<file path="src/rtl/mr_accum_alu_pkg.sv">
// Shared op codes, sequencer states and sizing helper for the accumulator ALU.
// Pure declarations: no logic and no timing.
package mr_alu_pkg;

    localparam logic [2:0] OP_ADD  = 3'b000;
    localparam logic [2:0] OP_SUB  = 3'b001;
    localparam logic [2:0] OP_CLR  = 3'b010;
    localparam logic [2:0] OP_LOAD = 3'b011;
    localparam logic [2:0] OP_AND  = 3'b100;
    localparam logic [2:0] OP_ADC  = 3'b101;
    localparam logic [2:0] OP_SHL  = 3'b110;
    localparam logic [2:0] OP_MUL  = 3'b111;

    typedef enum logic [1:0] {
        IDLE,
        SHIFT,
        MUL
    } state_t;

    // The shift-add multiplier carries a full double-width product.
    function automatic int prod_w(input int w);
        return 2 * w;
    endfunction

endpackage

</file>
<file path="src/rtl/mr_accum_alu_if.sv">
// Operand/result bus of the accumulator ALU: request side in, accumulator and flags out.
// No storage; START is only honoured while the block is idle.
interface mr_accum_alu_if #(
    parameter int WIDTH = 16
);
    logic             START;
    logic [2:0]       OP;
    logic [WIDTH-1:0] D_IN;
    logic [WIDTH-1:0] AH_ACC;
    logic             BUSY;
    logic             DONE;
    logic             C_FLAG;
    logic             Z_FLAG;
    logic             N_FLAG;

    modport master (
        output START, OP, D_IN,
        input  AH_ACC, BUSY, DONE, C_FLAG, Z_FLAG, N_FLAG
    );

    modport slave (
        input  START, OP, D_IN,
        output AH_ACC, BUSY, DONE, C_FLAG, Z_FLAG, N_FLAG
    );
endinterface

</file>
<file path="src/rtl/mr_accum_alu_core.sv">
// Combinational single-cycle ops (ADD/SUB/ADC/AND/CLR/LOAD) with carry/borrow out.
// Zero latency, no backpressure; other op codes pass the accumulator through with carry 0.
module mr_alu_core
    import mr_alu_pkg::*;
#(
    parameter int WIDTH = 16
) (
    input  logic [2:0]       op,
    input  logic [WIDTH-1:0] acc,
    input  logic [WIDTH-1:0] d_in,
    input  logic             c_in,
    output logic [WIDTH-1:0] res,
    output logic             c_out
);

    logic [WIDTH:0] wide;

    always_comb begin
        wide  = '0;
        res   = acc;
        c_out = 1'b0;
        case (op)
            OP_ADD: begin
                wide  = {1'b0, acc} + {1'b0, d_in};
                res   = wide[WIDTH-1:0];
                c_out = wide[WIDTH];
            end
            OP_SUB: begin
                // Bit WIDTH of the extended difference is the unsigned borrow.
                wide  = {1'b0, acc} - {1'b0, d_in};
                res   = wide[WIDTH-1:0];
                c_out = wide[WIDTH];
            end
            OP_ADC: begin
                wide  = {1'b0, acc} + {1'b0, d_in} + {{WIDTH{1'b0}}, c_in};
                res   = wide[WIDTH-1:0];
                c_out = wide[WIDTH];
            end
            OP_CLR:  res = '0;
            OP_LOAD: res = d_in;
            OP_AND:  res = acc & d_in;
            default: ;
        endcase
    end

endmodule

</file>
<file path="src/rtl/mr_accum_alu.sv">
// Registered accumulator ALU: single-cycle ops done next cycle, SHL n takes n cycles, MUL WIDTH cycles.
// No input backpressure: START while BUSY is dropped; DONE is a one-cycle pulse.
module mr_accum_alu
    import mr_alu_pkg::*;
#(
    parameter int WIDTH = 16,
    parameter int CNT_W = $clog2(WIDTH)
) (
    input  logic          CLK,
    input  logic          RESET,
    mr_accum_alu_if.slave bus
);

    localparam int PW = prod_w(WIDTH);

    state_t           state, state_nxt;
    logic [WIDTH-1:0] acc, mcand, mplier, addend, core_res, shl_res;
    logic [PW-1:0]    prod, prod_nxt;
    logic [WIDTH:0]   mul_sum;
    logic [CNT_W-1:0] cnt, shamt;
    logic             c_q, z_q, n_q, done_q, core_c, busy;

    assign shamt = bus.D_IN[CNT_W-1:0];

    mr_alu_core #(.WIDTH(WIDTH)) u_core (
        .op    (bus.OP),
        .acc   (acc),
        .d_in  (bus.D_IN),
        .c_in  (c_q),
        .res   (core_res),
        .c_out (core_c)
    );

    always_ff @(posedge CLK) begin
        if (RESET) state <= IDLE;
        else       state <= state_nxt;
    end

    always_comb begin
        state_nxt = state;
        case (state)
            IDLE: begin
                if (bus.START) begin
                    if (bus.OP == OP_MUL)                        state_nxt = MUL;
                    else if (bus.OP == OP_SHL && shamt != '0)   state_nxt = SHIFT;
                end
            end
            SHIFT, MUL: if (cnt == '0) state_nxt = IDLE;
            default:    state_nxt = IDLE;
        endcase
    end

    always_comb begin
        busy = 1'b0;
        case (state)
            SHIFT, MUL: busy = 1'b1;
            default:    busy = 1'b0;
        endcase
    end

    // One right-shifting shift-add step: the LSB of the multiplier selects the addend.
    always_comb begin
        addend   = mplier[0] ? mcand : '0;
        mul_sum  = {1'b0, prod[PW-1:WIDTH]} + {1'b0, addend};
        prod_nxt = {mul_sum, prod[WIDTH-1:1]};
        shl_res  = {acc[WIDTH-2:0], 1'b0};
    end

    always_ff @(posedge CLK) begin
        if (RESET) begin
            acc    <= '0;
            c_q    <= 1'b0;
            z_q    <= 1'b0;
            n_q    <= 1'b0;
            done_q <= 1'b0;
            cnt    <= '0;
            mcand  <= '0;
            mplier <= '0;
            prod   <= '0;
        end else begin
            done_q <= 1'b0;
            case (state)
                IDLE: begin
                    if (bus.START) begin
                        if (bus.OP == OP_MUL) begin
                            mcand  <= acc;
                            mplier <= bus.D_IN;
                            prod   <= '0;
                            cnt    <= CNT_W'(WIDTH - 1);
                        end else if (bus.OP == OP_SHL && shamt != '0) begin
                            cnt <= shamt - 1'b1;
                        end else begin
                            // SHL by zero falls through here: core passes acc with carry 0.
                            acc    <= core_res;
                            c_q    <= core_c;
                            z_q    <= (core_res == '0);
                            n_q    <= core_res[WIDTH-1];
                            done_q <= 1'b1;
                        end
                    end
                end
                SHIFT: begin
                    acc <= shl_res;
                    c_q <= acc[WIDTH-1];
                    if (cnt == '0) begin
                        z_q    <= (shl_res == '0);
                        n_q    <= shl_res[WIDTH-1];
                        done_q <= 1'b1;
                    end else begin
                        cnt <= cnt - 1'b1;
                    end
                end
                MUL: begin
                    prod   <= prod_nxt;
                    mplier <= mplier >> 1;
                    if (cnt == '0) begin
                        acc    <= prod_nxt[WIDTH-1:0];
                        c_q    <= |prod_nxt[PW-1:WIDTH];
                        z_q    <= (prod_nxt[WIDTH-1:0] == '0);
                        n_q    <= prod_nxt[WIDTH-1];
                        done_q <= 1'b1;
                    end else begin
                        cnt <= cnt - 1'b1;
                    end
                end
                default: ;
            endcase
        end
    end

    assign bus.AH_ACC = acc;
    assign bus.BUSY   = busy;
    assign bus.DONE   = done_q;
    assign bus.C_FLAG = c_q;
    assign bus.Z_FLAG = z_q;
    assign bus.N_FLAG = n_q;

endmodule

</file>
<file path="src/flat_wrapper.sv">
// flat-port wrapper written by rule: the top's interface ports become plain ports
module mr_accum_alu_flat import mr_alu_pkg::*;
#(
    parameter int WIDTH = 16,
    parameter int CNT_W = $clog2(WIDTH)
)
  (CLK, RESET, bus_START, bus_OP, bus_D_IN, bus_AH_ACC, bus_BUSY, bus_DONE, bus_C_FLAG, bus_Z_FLAG, bus_N_FLAG);
  mr_accum_alu_if #(.WIDTH(WIDTH)) bus_i ();
  input  logic CLK;
  input  logic RESET;
  input wire logic [$bits(bus_i.START)-1:0] bus_START;
  input wire logic [$bits(bus_i.OP)-1:0] bus_OP;
  input wire logic [$bits(bus_i.D_IN)-1:0] bus_D_IN;
  output wire logic [$bits(bus_i.AH_ACC)-1:0] bus_AH_ACC;
  output wire logic [$bits(bus_i.BUSY)-1:0] bus_BUSY;
  output wire logic [$bits(bus_i.DONE)-1:0] bus_DONE;
  output wire logic [$bits(bus_i.C_FLAG)-1:0] bus_C_FLAG;
  output wire logic [$bits(bus_i.Z_FLAG)-1:0] bus_Z_FLAG;
  output wire logic [$bits(bus_i.N_FLAG)-1:0] bus_N_FLAG;
  assign bus_i.START = bus_START;
  assign bus_i.OP = bus_OP;
  assign bus_i.D_IN = bus_D_IN;
  assign bus_AH_ACC = bus_i.AH_ACC;
  assign bus_BUSY = bus_i.BUSY;
  assign bus_DONE = bus_i.DONE;
  assign bus_C_FLAG = bus_i.C_FLAG;
  assign bus_Z_FLAG = bus_i.Z_FLAG;
  assign bus_N_FLAG = bus_i.N_FLAG;
  mr_accum_alu #(.WIDTH(WIDTH), .CNT_W(CNT_W)) u_core (.CLK(CLK), .RESET(RESET), .bus(bus_i));
endmodule
</file>
<file path="config.mk">
export PLATFORM = asap7
export DESIGN_NAME = mr_accum_alu_flat
export DESIGN_NICKNAME = d
export VERILOG_FILES = /design/src/rtl/mr_accum_alu_pkg.sv /design/src/rtl/mr_accum_alu_if.sv /design/src/rtl/mr_accum_alu_core.sv /design/src/rtl/mr_accum_alu.sv /design/src/flat_wrapper.sv
export SDC_FILE = /design/constraint.sdc
export NUM_CORES = 1
export LEC_CHECK = 0
export BUFFER_PORTS_ARGS = -buffer_cell BUFx4_ASAP7_75t_R
export CORE_MARGIN = 1.5
export CORE_UTILIZATION = 65
export CORNER = BC
export DETAILED_ROUTE_END_ITERATION = 7
export PLACE_DENSITY_LB_ADDON = 0.12
export SLEW_MARGIN = 5
export SYNTH_ARGS = -nofsm -noshare
export SYNTH_HDL_FRONTEND = slang
export SYNTH_SLANG_ARGS = --single-unit
</file>
<file path="constraint.sdc">
# times in ps, capacitances in fF
create_clock -name CLK -period 835 [get_ports CLK]
set_input_delay 41.75 -clock CLK [delete_from_list [all_inputs] [get_ports CLK]]
set_output_delay 41.75 -clock CLK [all_outputs]
set_load 1 [all_outputs]
</file>
==> impl_results.md, run 1 <==
- CP Max Fanout: 40
- Design Power: ~640 uW
- CP peak stage delay: about 60 ps
- R2r endpoint: u_core.bus.C_FLAG$_SDFFE_PP0P_
- Worst-case reg-to-reg path depth: 20
- Gate power share: around 49%
- Area Overhead vs Synth: 1.980%
- Critical path destination: u_core.bus.C_FLAG$_SDFFE_PP0P_
- Routability cong.: 0.5990
- Crit path launch: u_core.mplier[0]$_SDFFE_PP0P_
- Layout Skew: 3.785 ps
- Outcome: complete, no violations
- DR WL M3: approximately 1400 um
- Top cells by area, synth: DFFHQNx1 20%, XNOR2x2 6.4%, OA211x2 6.0%, AO21x1 5.6%, AOI211x1 4.8%
- TritonCTS Buffers: 9
- Synthesized instance count: 1040
- Slew @ Worst Pin: roughly 220 ps
- M4 WL post-DR: roughly 270 um
- CP Depth: 20
- TNS Setup: 0 ps
- Final min period: 549.6 ps
- FF-to-FF Start: u_core.mplier[0]$_SDFFE_PP0P_
- I/O Buffers: 42
- Setup crit start kind: register
- Power Density: 4927 nW/um2
- Synthesized net count: between 1000 and 1500
- Largest net degree at the start of global routing: 47
- Endpoints failing setup: 0
- Vias: just under 10000
- Most frequent cell after synthesis: DFFHQNx1
- Hpwl dp: roughly 2100 um
- Crit path buf inv count: 2
- Grt total ovfl: 0
- RSZ-0062 raised after global routing: false
- FP Rows: between 50 and 60
- Routed Antenna Nets: 0
- Netlist cell types: 43
- Starting Density: between 60 and 70%
- Critical path's top delay family: compound AO/OA/AOI/OAI gates
- Synth Register Bits: between 80 and 90
- Post-CTS sizing: 0
- Clock Power Share: 18.6%
- Total GRT Usage: 11.52%
- Synth Cell Area: between 100 and 150 um2
- 1st-iter DRT viols: 260
- Yosys top cell by area: DFFHQNx1
- Htree depth: 3
- Clock Latency Late Sink: around 50 ps
- Crit. End Element: register
- Clock-pin slew on the worst setup and hold paths: 20 ps
- Core area: 192.6 um2
- Die span in y: 17.00 um
- Ratio of cells with drive above 1 in the final layout: between 30% and 40%
- NumNets Final: 1033
- Min Hold Slack: 30.18 ps
- Setup slack at placement: 293.3 ps
- Hold Path Class: in -> reg
- HP Start: bus_D_IN[15]
- Number of diodes: 0
- Worst EP required: around 870 ps
- Io pins: between 40 and 50
- Share of the synthesized area in the top cell type: slightly above 20%
- Vias in the first global route: 8519
- Number of remaining DRC errors: 0
- CP Cell Sequence: BUFx3 > NOR2x1 > FAx1 > OA21x2 > OR5x1 > OA211x2 > AO21x1 > AO221x1 > AO32x1 > AO32x1 > NAND3x1 > INVx1 > FAx1 > XNOR2x2 > OR3x1 > AO21x1 > AND4x1 > OA211x2 > OA211x2 > AOI221x1
- Slowest CP cell: DFFHQNx1
- Drt wl/cell: around 2.5 um
- Fraction of registers with async set/reset: 0%
- Die area: between 200 and 300 um2
- Post-synth top flop: DFFHQNx1
- # Post-CTS Setup Buffers: 0
- CTS sink cnt: a little under 90
- WP data arrival: about 590 ps
- Leak Pwr: slightly below 90 nW
- Hold-fix buffers, CTS: 0
- Avg Synthesized Cell Area: between 0.1 and 0.15 um2
- Setup CP Type: reg -> reg
- Rel. slew slack: roughly 32%
- Routed vias/inst: 8.872
- Register-to-register setup slack: ~290 ps
- MaxCap Viol Count: 0
- Die span in x: between 15 and 20 um
- Sw power: ~240 uW
- Wire length on M2: ~1100 um
- Fin. max-slew vios: 0
- Yosys warnings: 1
- VDD IR max: between 0.0015 and 0.002 V
- Sequential share of the synthesized area: a little over 20%
- Max Fclk: 1.819 GHz
- 1st-pass router iterations: 4
- CTS tree: built
- Routed wire length: 2799 um
- First-pass GRT wire length: about 4400 um
- Switching Share: between 30 and 40%
- Fin. Hold Viols: 0
- Period Utilization, post-route: approximately two thirds
- Clk root buf: BUFx4
- Max clock buf depth: 2
- Most frequent CP cell: OA211x2
- Share of power burned in registers: around a third
- PnR worst setup slack: 285.4 ps
- Int Power: ~400 uW
- Most frequent cells after synthesis: 89 x DFFHQNx1, 81 x AO21x1, 75 x BUFx2
==> state kept, by name (all words and copies together) (netlist names) <==
name / count
u_core.bus.C_FLAG: 1
u_core.mplier: 16
u_core.bus.N_FLAG: 1
u_core.cnt: 4
u_core.prod: 31
u_core.bus.Z_FLAG: 1
u_core.mcand: 16
u_core.state: 2
u_core.bus.DONE: 1
u_core.bus.AH_ACC: 16
==> power groups by stage <==
stage | Sequential, mW | Clock (mW) | Combinational (mW)
floorplan | 0.196 | 0 | 0.293
global placement | 0.211 | 0 | 0.312
detailed placement | 0.211 | 0 | 0.313
CTS | 0.205 | 0.119 | 0.314
global route | 0.206 | 0.123 | 0.326
finish | 0.205 | 0.119 | 0.316
==> metrics by stage <==
step / instances / cell area, um2 / util (%)
floorplan: 1040 / 127.4 / -
global placement: 1098 / 127.8 / 66.36
detailed placement: 1098 / 127.8 / 66.36
CTS: 1113 / 129.9 / 67.45
global route: 1113 / 129.9 / 67.45
finish: 1113 / 129.9 / 67.45
==> layout by cell type, fill, tap and decap left out, types with 6 or more instances in the layout <==
master	n
DFFHQNx1	89
AO21x1	81
NAND2x1	67
OA211x2	65
INVx1	61
AND2x2	57
OA21x2	53
XNOR2x2	51
BUFx4	51
OR2x2	43
OR3x1	41
AOI211x1	35
AND3x1	32
AO32x1	31
NOR2x1	29
MAJx2	26
AOI21x1	24
XOR2x2	21
OAI22x1	19
AND4x1	18
OAI21x1	17
OR4x1	13
AO22x1	11
AO221x1	10
OA22x2	7
AND5x1	7
AO31x2	6
==> area by class of cell <==
class | instances | area (um2)
Multi-Input combinational cell | 798 | 91.50
Fill cell | 1092 | 62.69
Sequential cell | 89 | 25.95
Timing Repair Buffer | 44 | 4.461
Tap cell | 102 | 2.974
Inverter | 65 | 2.916
Clock buffer | 15 | 2.085
==> how the worst min path moves through the flow <==
stage	endpoint	slack [ps]	cells past startpoint
6_report	u_core.mplier[15]$_SDFFE_PP0P_	30	3
4_1_cts	u_core.mplier[15]$_SDFFE_PP0P_	29	3
5_1_grt	u_core.mplier[15]$_SDFFE_PP0P_	28	3
3_3_place_gp	u_core.mplier[4]$_SDFFE_PP0P_	39	1
3_5_place_dp	u_core.mplier[1]$_SDFFE_PP0P_	39	1
2_1_floorplan	u_core.mplier[11]$_SDFFE_PP0P_	38	1
==> per-layer routing <==
layer / GRT usage, % / vias up / share of wire (%)
M1: - / 3709 / -
M2: 29.14 / 5512 / 40
M3: 23.08 / 603 / 49
M4: 2.137 / 49 / 9.5
M5: 1.315 / 2 / 1.3
M6: 0 / 0 / 0
M7: 0 / - / 0
==> cells by family after synthesis <==
logic type | count (synthesis) | share of synthesized area [%]
AOI/OAI and AO/OA | 372 | 35.58
xor gates and xnor gates | 76 | 9.615
adders and majority gates | 30 | 3.320
buffers and inverters | 153 | 7.830
DFF | 89 | 20.38
and+or+nand+nor | 320 | 23.28
==> tightest hold or removal path: cells and delay by family <==
| family | cells | cell delay, ps |
|---|---|---|
| and+or+nand+nor | 1 | 13 |
| buffers and inverters | 1 | 20 |
| AOI/OAI and AO/OA | 1 | 16 |
No activity file was read; power rests on OpenSTA's default activity.
==> run 2: changes to the inputs <==
CORE_UTILIZATION = 57   (was 65)
clock period = 450 ps   (was 835 ps; I/O delays follow)
==> impl_results.md, run 2 (synthesis gave the netlist of run 1 again) <==
- Outcome: complete, but fails checks
- Failing checks: negative setup slack
- 1st-iter DRT viols: around 270
- Vias: 10021
- Routed vias/inst: 8.646
- Wire length on M2: 1166 um
- Period Utilization, post-route: 112.8%
- Routability cong.: ~0.58
- Design Power: ~1.2 mW
- 1st-pass router iterations: 4
- Starting Density: 58.62%
- Io pins: 43
- Leak Pwr: 91.76 nW
- Layout Skew: 4.019 ps
- Worst EP required: between 400 and 500 ps
- NumNets Final: about 1100
- Fin. Hold Viols: 0
- Routed Antenna Nets: 0
- Crit. End Element: register
- Total GRT Usage: about a tenth
- Grt total ovfl: 0
- DR WL M3: 1421 um
- Final min period: between 500 and 600 ps
- M4 WL post-DR: 256 um
- Utilization after layout: 61.43%
- Max clock buf depth: 2
- MaxCap Viol Count: 0
- Clock-pin slew on the worst setup and hold paths: approximately 22 ps
- Hold Path Class: in -> reg
- Core area: 217.3 um2
- Endpoints failing setup: 2
- Rel. slew slack: 44.96%
- Max reg flops: 31
- Die span in x: around 18 um
- Largest net degree at the start of global routing: 55
- Clock Latency Late Sink: roughly 50 ps
- Register-to-register setup slack: -58 ps
- TritonCTS Buffers: 9
- Drt wl/cell: approximately 2.5 um
- Routed wire length: 2888 um
- Die span in y: ~18 um
- Vias in the first global route: 8667
- Commonest non-fill, non-tap cell in the layout: DFFHQNx1
- Die area: ~320 um2
- Fin. max-slew vios: 0
- Setup CP Type: reg -> reg
- Clk root buf: BUFx4
- RSZ-0062 raised after global routing: true
- Area Overhead vs Synth: 4.807%
- I/O Buffers: 42
- Power Density: between 8000 and 9000 nW/um2
- PnR worst setup slack: -57.77 ps
- Slew @ Worst Pin: ~180 ps
- Setup crit start kind: register
- Max Fclk: roughly 2.0 GHz
- WP data arrival: roughly 550 ps
- First-pass GRT wire length: 4487 um
- Number of diodes: 0
- FP Rows: 54
- CP Max Fanout: 5
- Ratio of cells with drive above 1 in the final layout: between 40% and 50%
- Number of remaining DRC errors: 0
- CTS tree: built
- Hpwl dp: about 2100 um
- CTS sink cnt: 89
- Commonest non-fill, non-tap cells in the layout: 89 x DFFHQNx1, 80 x AO21x1, 67 x NAND2x1
- Htree depth: 3
- Largest Register: u_core.prod
- VDD IR max: between 0.002 and 0.003 V
## run 2: power by group
group	internal [mW]	switching [mW]
clock	0.0737	0.119
sequential	0.334	0.0339
combinational	0.299	0.305
## run 2: timing repair
action	CTS	global route
hold buffers	0	0
endpoints found under the setup margin	2	2
pin swaps	15	13
setup buffers	3	2
resized for setup	1	1
## run 2: final timing paths
path / start / endpoint / depth (start not counted)
max: u_core.mcand[1]$_SDFFE_PP0P_ / u_core.bus.C_FLAG$_SDFFE_PP0P_ / 22
max reg2reg: u_core.mcand[1]$_SDFFE_PP0P_ / u_core.bus.C_FLAG$_SDFFE_PP0P_ / 22
min reg2reg: u_core.mplier[13]$_SDFFE_PP0P_ / u_core.mplier[13]$_SDFFE_PP0P_ / 1
min: bus_D_IN[15] / u_core.mplier[15]$_SDFFE_PP0P_ / 3
## run 2: final cells by class
class | count | area [um2]
fillers | 1239 | 83.81
inverters | 65 | 2.931
flip-flops and latches | 89 | 25.95
well taps | 108 | 3.149
multi-input cells | 798 | 91.58
clock inverters | 6 | 0.8019
repair buffers | 83 | 7.932
clock buffers | 10 | 1.152
## run 2: critical path, cell delays in order (launching register included)
cell and delay, ps:
DFFHQNx1 49, AO211x2 23, AO21x2 20, AOI21x1 12, FAx1 24, OA21x2 21
OR5x1 31, OA211x2 27, AO21x1 19, AO221x1 27, BUFx3 16, AO31x2 15
AO32x1 24, NAND3x1 17, INVx2 10, FAx1 19, XNOR2x2 31, OR3x1 19
AO21x1 18, AND4x1 12, OA211x2 24, OA211x2 26, AOI221x1 11
## run 2: metrics by stage
stage,hold slack (ps),area (um2),std cells,setup TNS (ps),setup slack [ps]
2_1_floorplan,38.22,128.2,1040,-109.2,-86.51
3_3_place_gp,39.44,131.0,1138,-51.38,-51.38
3_5_place_dp,39.34,131.0,1138,-64.45,-58.49
4_1_cts,6.512,133.3,1157,-65.06,-58.34
5_1_grt,6.019,133.5,1159,-91.29,-71.04
6_report,8.060,133.5,1159,-65.95,-57.77
## run 2: per-layer routing
layer / up-vias / share of wire [%] / global-route usage, %
M1: 3784 / - / -
M2: 5601 / 40 / 26.51
M4: 40 / 8.9 / 1.934
M6: 0 / 0 / 0
M7: - / 0 / 0
M5: 0 / 1.5 / 1.520
M3: 596 / 49 / 21.19
==> run 3: changes to the inputs <==
PLACE_DENSITY = 0.83   (was default)
PLACE_DENSITY_LB_ADDON = default   (was 0.12)
==> impl_results.md, run 3 (synthesis gave the netlist of run 1 again) <==
- Outcome: complete, but fails checks
- Failing checks: negative setup slack
- Crit. End Element: register
- R2r endpoint: u_core.bus.C_FLAG$_SDFFE_PP0P_
- Storage element area: roughly 26 um2
- 1st-pass router iterations: 4
- Io pins: 43
- Critical path destination: u_core.bus.C_FLAG$_SDFFE_PP0P_
- Slew @ Worst Pin: around 180 ps
- 1st-iter DRT viols: around 250
- NumNets Final: 1068
- Area Overhead vs Synth: 4.372%
- Hold Path Class: in -> reg
- Fin. max-slew vios: 0
- Vias in the first global route: 8954
- DR WL M3: approximately 1400 um
- Register-to-register setup slack: -55 ps
- Period Utilization, post-route: 112.3%
- Largest net degree at the start of global routing: 54
- Commonest non-fill, non-tap cell in the layout: DFFHQNx1
- Die span in x: ~18 um
- Max clock buf depth: 2
- Starting Density: 58.62%
- Number of diodes: 0
- Final min period: 505.3 ps
- FP Rows: 54
- Routed vias/inst: between 8 and 9
- WP data arrival: between 500 and 600 ps
- RSZ-0062 raised after global routing: true
- Leak Pwr: between 90 and 100 nW
- Setup slack at placement: -57.68 ps
- Max reg flops: 31
- Die span in y: 17.95 um
- Design Power: between 1 and 1.5 mW
- Worst-case reg-to-reg path depth: 22
- Total GRT Usage: 10.31%
- Crit path launch: u_core.mcand[1]$_SDFFE_PP0P_
- Clk root buf: BUFx4
- Hpwl dp: 2089 um
- Core area: approximately 220 um2
- TritonCTS Buffers: 9
- Routed wire length: 2813 um
- Setup CP Type: reg -> reg
- Largest Register: u_core.prod
- Clock-pin slew on the worst setup and hold paths: between 20 and 25 ps
- Top Metal Used: M5
- Routability cong.: roughly 0.59
- Layout Skew: 4.008 ps
- MaxCap Viol Count: 0
- Worst EP required: ~490 ps
- FF-to-FF Start: u_core.mcand[1]$_SDFFE_PP0P_
- Commonest non-fill, non-tap cells in the layout: 89 x DFFHQNx1, 80 x AO21x1, 67 x NAND2x1
- Max Fclk: 1.979 GHz
- Htree depth: 3
- Wire length on M2: about 1100 um
- Clock Latency Late Sink: ~50 ps
- Multi-input gate area: a little over 90 um2
- M4 WL post-DR: roughly 310 um
- CTS sink cnt: slightly below 90
- First-pass GRT wire length: approximately 4500 um
- Grt total ovfl: 0
- Fillers: 1103
- Power Density: just under 9000 nW/um2
- Routed Antenna Nets: 0
- Setup crit start kind: register
- Drt wl/cell: around 2.4 um
- Rel. slew slack: 44.79%
- PnR worst setup slack: -55.29 ps
- CP Max Fanout: 4
- Fin. Hold Viols: 0
- Vias: between 10000 and 15000
- Die area: 322.1 um2
- I/O Buffers: 42
- CTS tree: built
- VDD IR max: 0.002546 V
- Ratio of cells with drive above 1 in the final layout: a little over two fifths
- Endpoints failing setup: 2
- Number of remaining DRC errors: 0
run 3: report_power, final:
part           switching (mW)  internal [mW]  total [mW]
Sequential             0.0358          0.334       0.369
Clock                   0.114         0.0881       0.202
Combinational           0.303          0.298       0.601
run 3: metal layers:
layer / vias up / track usage [%]
M4: 42 / 2.140
M3: 707 / 21.00
M7: - / 0
M1: 3778 / -
M6: 0 / 0
M5: 0 / 1.345
M2: 5615 / 25.23
run 3: metrics by stage:
step | std cells | setup TNS [ps] | hold WS, ps | util [%] | cell area (um2)
2_1_floorplan | 1040 | -109.2 | 38.22 | - | 128.2
3_5_place_dp | 1135 | -62.27 | 39.19 | 60.15 | 130.7
6_report | 1155 | -56.15 | 8.043 | 61.18 | 132.9
3_3_place_gp | 1135 | -49.17 | 39.32 | 60.15 | 130.7
5_1_grt | 1155 | -80.23 | 6.862 | 61.18 | 132.9
4_1_cts | 1153 | -60.13 | 7.921 | 61.09 | 132.8
run 3: worst min-delay path by stage:
stage | cells past startpoint | end | start | slack (ps)
final | 3 | u_core.mplier[15]$_SDFFE_PP0P_ | bus_D_IN[15] | 8
after global routing | 3 | u_core.mplier[15]$_SDFFE_PP0P_ | bus_D_IN[15] | 7
after CTS | 3 | u_core.mplier[15]$_SDFFE_PP0P_ | bus_D_IN[15] | 8
after detailed placement | 1 | u_core.mplier[7]$_SDFFE_PP0P_ | u_core.mplier[7]$_SDFFE_PP0P_ | 39
after global placement | 1 | u_core.mplier[3]$_SDFFE_PP0P_ | u_core.mplier[3]$_SDFFE_PP0P_ | 39
after floorplan | 1 | u_core.mplier[11]$_SDFFE_PP0P_ | u_core.mplier[11]$_SDFFE_PP0P_ | 38
run 3: area by class of cell:
cell class / instances / share of cell area (%)
multi-input combinational: 798 / 68.84
clock buffer: 12 / 1.097
tap: 108 / 2.369
clock inverter: 4 / 0.3071
sequential: 89 / 19.52
timing repair buffer: 79 / 5.659
inverter: 65 / 2.204
run 3: what timing repair did:
action	in CTS	in global routing
setup endpoints to repair	2	2
pin swaps	4	1
hold buffers	0	0
resized for setup	0	1
setup buffers	2	3
cloned	0	0
run 3: critical path, stage by stage (launching register included):
cell and delay, ps:
DFFHQNx1 47, AO211x2 22, AO21x1 19, AOI21x1 12
FAx1 25, OA21x2 21, OR5x1 31, OA211x2 26
AO21x2 19, AO221x1 27, AO32x1 27, BUFx3 15
AO31x2 13, NAND3x1 14, INVx2 10, FAx1 18
XNOR2x2 30, OR3x1 21, AO21x1 18, AND4x1 13
OA211x2 26, OA211x2 26, AOI221x1 11
